[src/rtl/col_parity_calculator.sv]
// Column-parity datapath: folds both pages into per-column parities one column per
// cycle, then writes the result page one row per cycle. Optional port via COL_PARITY_DEBUG_EN.
module col_parity_calculator #(
    parameter int DIM = 5
) (
    input  logic                 clk_i,
    input  logic                 rst_i,
    input  logic                 start_i,
    input  logic [DIM*DIM-1:0]   cur_page_i,
    input  logic [DIM*DIM-1:0]   prev_page_i,
    output logic                 busy_o,
    output logic [DIM*DIM-1:0]   out_page_o,
`ifdef COL_PARITY_DEBUG_EN
    output logic [2*DIM-1:0]     parity_out_o,
`endif
    output logic                 finish_o
);

    localparam int W  = DIM * DIM;
    localparam int CW = $clog2(DIM);
    localparam logic [CW-1:0] LAST_CNT = CW'(DIM - 1);

    typedef enum logic [1:0] {
        IDLE,
        PARITY,
        APPLY,
        DONE
    } state_t;

    state_t            state_q, state_d;
    logic [CW-1:0]     cnt_q, cnt_d;
    logic [W-1:0]      curCopy_q, curCopy_d;
    logic [W-1:0]      prevCopy_q, prevCopy_d;
    logic [DIM-1:0]    cCur_q, cCur_d;
    logic [DIM-1:0]    cPrev_q, cPrev_d;
    logic [W-1:0]      outPage_q, outPage_d;

    logic              colCur;
    logic              colPrev;
    logic [DIM-1:0]    rowBits;

    // Parity of column cnt, and row cnt of the result, from the latched copies
    always_comb begin
        colCur  = 1'b0;
        colPrev = 1'b0;
        rowBits = '0;
        for (int y = 0; y < DIM; y++) begin
            colCur  = colCur  ^ curCopy_q[DIM*y + int'(cnt_q)];
            colPrev = colPrev ^ prevCopy_q[DIM*y + int'(cnt_q)];
        end
        for (int x = 0; x < DIM; x++) begin
            rowBits[x] = curCopy_q[DIM*int'(cnt_q) + x]
                       ^ cCur_q[(x + DIM - 1) % DIM]
                       ^ cPrev_q[(x + 1) % DIM];
        end
    end

    always_comb begin
        state_d    = state_q;
        cnt_d      = cnt_q;
        curCopy_d  = curCopy_q;
        prevCopy_d = prevCopy_q;
        cCur_d     = cCur_q;
        cPrev_d    = cPrev_q;
        outPage_d  = outPage_q;
        case (state_q)
            IDLE: begin
                if (start_i) begin
                    curCopy_d  = cur_page_i;
                    prevCopy_d = prev_page_i;
                    cnt_d      = '0;
                    state_d    = PARITY;
                end
            end
            PARITY: begin
                cCur_d[cnt_q]  = colCur;
                cPrev_d[cnt_q] = colPrev;
                if (cnt_q == LAST_CNT) begin
                    cnt_d   = '0;
                    state_d = APPLY;
                end else begin
                    cnt_d = cnt_q + 1'b1;
                end
            end
            APPLY: begin
                outPage_d[DIM*int'(cnt_q) +: DIM] = rowBits;
                if (cnt_q == LAST_CNT) begin
                    cnt_d   = '0;
                    state_d = DONE;
                end else begin
                    cnt_d = cnt_q + 1'b1;
                end
            end
            DONE: begin
                state_d = IDLE;
            end
            default: begin
                state_d = IDLE;
            end
        endcase
    end

    // Reset aborts any operation; no finish follows an abort
    always_ff @(posedge clk_i) begin
        if (rst_i) begin
            state_q    <= IDLE;
            cnt_q      <= '0;
            curCopy_q  <= '0;
            prevCopy_q <= '0;
            cCur_q     <= '0;
            cPrev_q    <= '0;
            outPage_q  <= '0;
        end else begin
            state_q    <= state_d;
            cnt_q      <= cnt_d;
            curCopy_q  <= curCopy_d;
            prevCopy_q <= prevCopy_d;
            cCur_q     <= cCur_d;
            cPrev_q    <= cPrev_d;
            outPage_q  <= outPage_d;
        end
    end

    assign busy_o     = (state_q != IDLE);
    assign finish_o   = (state_q == DONE);
    assign out_page_o = outPage_q;
`ifdef COL_PARITY_DEBUG_EN
    assign parity_out_o = {cPrev_q, cCur_q};
`endif

endmodule
[config.mk]
export PLATFORM = asap7
export DESIGN_NAME = col_parity_calculator
export DESIGN_NICKNAME = d
export VERILOG_FILES = /design/src/rtl/col_parity_calculator.sv
export SDC_FILE = /design/constraint.sdc
export NUM_CORES = 1
export LEC_CHECK = 0
export BUFFER_PORTS_ARGS = -buffer_cell BUFx2_ASAP7_75t_R
export CORE_AREA = 1 1 14.1 14.3
export CORNER = TC
export DETAILED_ROUTE_END_ITERATION = 10
export DIE_AREA = 0 0 15.1 15.3
export GPL_TIMING_DRIVEN = 1
export PLACE_DENSITY_LB_ADDON = 0.3
export SETUP_SLACK_MARGIN = 5.0
export SLEW_MARGIN = 20
export SYNTH_ARGS = -nofsm -noshare
export SYNTH_HDL_FRONTEND = slang
export SYNTH_SLANG_ARGS = --single-unit
[constraint.sdc]
# times in ps, capacitances in fF
create_clock -name clk_i -period 390 [get_ports clk_i]
set_input_delay 39 -clock clk_i [delete_from_list [all_inputs] [get_ports clk_i]]
set_output_delay 39 -clock clk_i [all_outputs]
set_load 1 [all_outputs]
**After elaboration in Yosys (flattened, before gate mapping)**

Cells that the tools add are included.

- Add/sub/neg operators: 10
- $mul: 1
- Order comparisons: 12
- Equality and inequality tests: 7
- Shifts and indexed selects: 2
- Mux-type cells: 55
- Bitwise operators: 18
- Reduce and logical (&&, ||, !) cells: 8

Operators by type and width:

| operator | count |
|---|---|
| 32-bit by 7-bit < comparator with 1-bit output (second input constant) | 5 |
| 1-bit binary-select mux with 5-bit select | 13 |
| 32-bit by 3-bit adder with 32-bit output (second input constant) | 2 |
| 6-bit negator with 33-bit output | 1 |
| 5-bit by 33-bit variable shift with 25-bit output (first input constant) | 1 |
| 5-bit by 33-bit variable part select with 25-bit output | 1 |
| 32-bit by 2-bit adder with 32-bit output (second input constant) | 1 |
| 32-bit by 4-bit adder with 32-bit output (second input constant) | 1 |
| 1-bit 2-to-1 mux | 29 |
| 25-bit bitwise mux | 1 |
| 1-bit XOR | 18 |
| 5-bit by 6-bit < comparator with 1-bit output (second input constant) | 2 |
| 4-bit by 3-bit adder with 5-bit output (first input constant) | 2 |
| 5-bit bitwise mux | 2 |
| 2-bit case mux with 4 select lines | 1 |
| 5-bit by 3-bit adder with 6-bit output (first input constant) | 1 |
| 1-bit binary-select mux with 3-bit select | 2 |
| 3-bit by 6-bit < comparator with 1-bit output (second input constant) | 1 |
| 4-bit by 6-bit < comparator with 1-bit output (second input constant) | 1 |
| 6-bit < comparator (second input constant) | 1 |
| 3-bit by 3-bit multiplier with 6-bit output (first input constant) | 1 |
| 2-bit 2-to-1 mux | 3 |
| 3-bit 2-to-1 mux | 2 |
| 2-bit inequality test (second input constant) | 3 |
| 15 further kinds | 18 |

- Register bits: 90
- Bits of input ports: 53
- Output and inout bits: 27
- Logic and storage cells: 120

**Depth between registers and ports, before layout**

- Depth after elaboration: 9
- Gate-level depth with buffers: 10
- Mapped depth without buffers: 7

**Worst setup path before layout**

No wires, ideal clock.

- Path type: reg2reg
- Start point: reg cnt_q[1]
- End point: reg cCur_q[4]
- Library setup time: 20.0 ps
- Arrival time: 311.9 ps
- Slack: 58.0 ps
- Stages on the path, launching flop included: 10
- Buffers on the path: 2
- Cells stage by stage: DFFHQNx1 > BUFx12f > BUFx12f > OR2x2 > OA211x2 > OR3x1 > AND4x2 > OR3x1 > AOI21x1 > OA31x2

- Longest elaborated chain between the ends: 9
- Elaborated cells on any way between the ends: 28

RTL lines:

| what | RTL line | text |
|---|---|---|
| from (decl) | 31 | `logic [CW-1:0] cnt_q, cnt_d;` |
| from (signal assigned) | 115 | `cnt_q <= cnt_d;` |
| 3-bit by 3-bit adder with 4-bit output | 48 | `colCur = colCur ^ curCopy_q[DIM*y + int'(cnt_q)];` |
| 1-bit binary-select mux with 5-bit select | 48 |  |
| 1-bit 2-to-1 mux (not written as such) (2 in a row) | 48 |  |
| 1-bit XOR (4 in a row) | 48 |  |
| 5-bit bitwise mux * | 76 | `cCur_d[cnt_q] = colCur;` |
| to (signal assigned) | 118 | `cCur_q <= cCur_d;` |
| to (decl) | 34 | `logic [DIM-1:0] cCur_q, cCur_d;` |

Mark *: on every way between the ends. The rest lies on a longest branch, timed or not. The select of a mux whose other input is x is not followed.
A chain may end at the register's enable or synchronous reset.

**Final worst setup path**

Ends and elaborated chain as after synthesis.

==> impl_metrics.json <==
{
  "outcome": "completed",
  "m2_length_um": 735,
  "gp_congestion": 0.6162,
  "slew_violations": 0,
  "rsz0062_at_grt": "false",
  "setup_tns_ps": 0,
  "synth.yosys.seq_area_share_pct": 31.42,
  "first_pass_iters": 4,
  "track_usage_pct": 9.741,
  "cts_setup_buffers": 0,
  "ys_ff_latch": 90,
  "grt_max_degree": 70,
  "wirelength_um": 1858,
  "power_density_mw_per_mm2": 7164,
  "core_area_um2": 169.4,
  "final_nets": 832,
  "hold_path.class": "input port to register",
  "num_rows": 48,
  "fillers": 846,
  "cts_buffer_depth": 2,
  "synth_top_area_share_pct": 31.42,
  "cp-start-kind": "register",
  "wl_m4_um": 173,
  "clkTransAtPathRegs_ps": 29,
  "ir_drop_uv": 2393,
  "grt_pass1_vias": 6080,
  "drt_iter0_markers": 220,
  "syn_to_final_growth_pct": 14.21,
  "max_freq_mhz": 2673,
  "synth_fp_nets": 727,
  "hold-worst-slack_ps": 16.78,
  "die_h_um": 15.30,
  "diodes": 0,
  "worst_pin_slew_ps": 150.2,
  "drive_gt1_share_pct": 44.52,
  "wl_m3_um": 895,
  "synth_top_cell_by_area": "DFFHQNx1",
  "period_share_pct": 95.92,
  "synth_cells": 674,
  "cts_resized": 0,
  "finalHoldViolations": 0,
  "synth_area_leaders": "DFFHQNx1, OA211x2, AO21x1",
  "initial_core_util_pct": 49.32,
  "final_util_pct": 56.33,
  "vias": 6656,
  "synth_ff_type": "DFFHQNx1",
  "synth_cell_types": 41,
  "finalInstanceArea_um2": 95.40,
  "synthMostInstantiatedCell": "OA211x2",
  "dp_hpwl_um": 1350,
  "cts_tree": "done",
  "synthTopCellsByCount": "OA211x2, DFFHQNx1, AO21x1, NAND2x1, INVx1",
  "cp.required_ps": 445,
  "via_per_inst": 7.564,
  "synth_area_per_cell_um2": 0.1239,
  "clkSinkCount": 90,
  "fin_crit_ps": 374.1,
  "cts_buffers": 9,
  "setup_violations": 0,
  "ios": 80,
  "die_w_um": 15.10,
  "crit_type": "register to register",
  "drc": 0,
  "critPathCaptureType": "register",
  "cp_max_fo": 52,
  "max_cap_violations": 0,
  "relSlewSlack_pct": 53.06,
  "async_flop_share_pct": 0,
  "highest_layer": "M5",
  "cts-root-buf": "BUFx4",
  "dieArea_um2": 231.0,
  "drt-wirelength-per-cell_um": 2.111,
  "skew_ps": 4.731,
  "grt_first_pass_wirelength_um": 2931,
  "finalPower_uw": 683.4,
  "p_leak_uw": 0.08890,
  "worstPathArrival_ps": 430,
  "ant_nets": 0,
  "clk_latency_ps": 67,
  "cts_max_level": 3,
  "synth_area_um2": 83.53,
  "synth_warnings": 1,
  "overflow": 0,
  "port_buffers": 79,
  "placed_cell_area_um2": 89.38
}
[cells in the final DEF, fill, tap and decap left out, drive strengths merged, types with 9 or more instances in the layout]
cell,Yosys,layout
BUF,57,164
OA211,98,98
DFFHQN,90,90
AO21,76,76
INV,67,70
NAND2,68,68
OR3,29,29
AND2,26,26
NOR2,19,19
OA21,18,18
AOI21,18,18
AND3,16,16
XNOR2,12,12
AOI211,10,10
OAI21,10,10
AND4,9,9
[final cells by class]
type                    count  area [µm²]  area share, %
repair buffers            151       11.80          12.36
well taps                  96       2.799          2.934
inverters                  67       2.960          3.103
clock buffers              13       2.114          2.216
clock inverters             3      0.2624         0.2751
flip-flops and latches     90       26.27          27.54
multi-input cells         460       49.19          51.57
[report_power, final]
group	leakage [µW]	total [µW]	switching [µW]	internal (µW)
Sequential	0.0202	302	13.6	289
Combinational	0.0654	170	84.8	84.8
Clock	0.00326	212	99.9	112
[logic make-up (layout without fill, tap and decap cells)]
logic type	after synthesis	in the layout	share of synthesized area, %
AOI/OAI and AO/OA	257	257	35.52
and+or+nand+nor	188	188	20.46
buffers and inverters	124	234	9.688
DFF	90	90	31.42
xor gates and xnor gates	15	15	2.915
[final timing paths]
check / start / endpoint / slack, ps / cells after the start
worst max-delay path: cnt_q[1]$_SDFFE_PP0P_ / cCur_q[4]$_SDFFE_PP0P_ / 16 / 8
worst min-delay path: cur_page_i[7] / curCopy_q[7]$_SDFFE_PP0P_ / 17 / 3
worst max register to register: cnt_q[1]$_SDFFE_PP0P_ / cCur_q[4]$_SDFFE_PP0P_ / 16 / 8
worst min register to register: out_page_o[24]$_SDFFE_PP0P_ / out_page_o[24]$_SDFFE_PP0P_ / 67 / 2
[registers in the layout, summed over array words and instances (netlist names)]
| signal | flops |
|---|---|
| curCopy_q | 25 |
| out_page_o | 25 |
| prevCopy_q | 25 |
| cCur_q | 5 |
| cPrev_q | 5 |
| cnt_q | 3 |
| state_q | 2 |
[layer usage]
layer	up-vias	track usage, %
M7	-	0
M6	0	0
M5	0	2.940
M4	45	2.292
M3	433	19.20
M2	3569	22.92
M1	2609	-
[metrics by stage]
| step | cells | setup WS [ps] |
|---|---|---|
| after floorplan | 674 | 58.02 |
| after global placement | 814 | 36.12 |
| after detailed placement | 814 | 30.80 |
| after CTS | 865 | 29.93 |
| after global routing | 880 | 8.343 |
| final | 880 | 15.92 |
[what timing repair did]
item | 4_1_cts | 5_1_grt
hold buffers | 35 | 15
setup endpoints to repair | 0 | 0
endpoints found under the hold margin | 35 | 15
[worst max-delay path, stage by stage, from the launching register on]
cell and delay, ps:
DFFHQNx2 74, BUFx10 38, NOR2x1 30, AO21x1 27
OA211x2 31, OR3x1 37, OR3x1 35, AOI21x1 34
OA31x2 38
(Power assumes the default switching activity.)
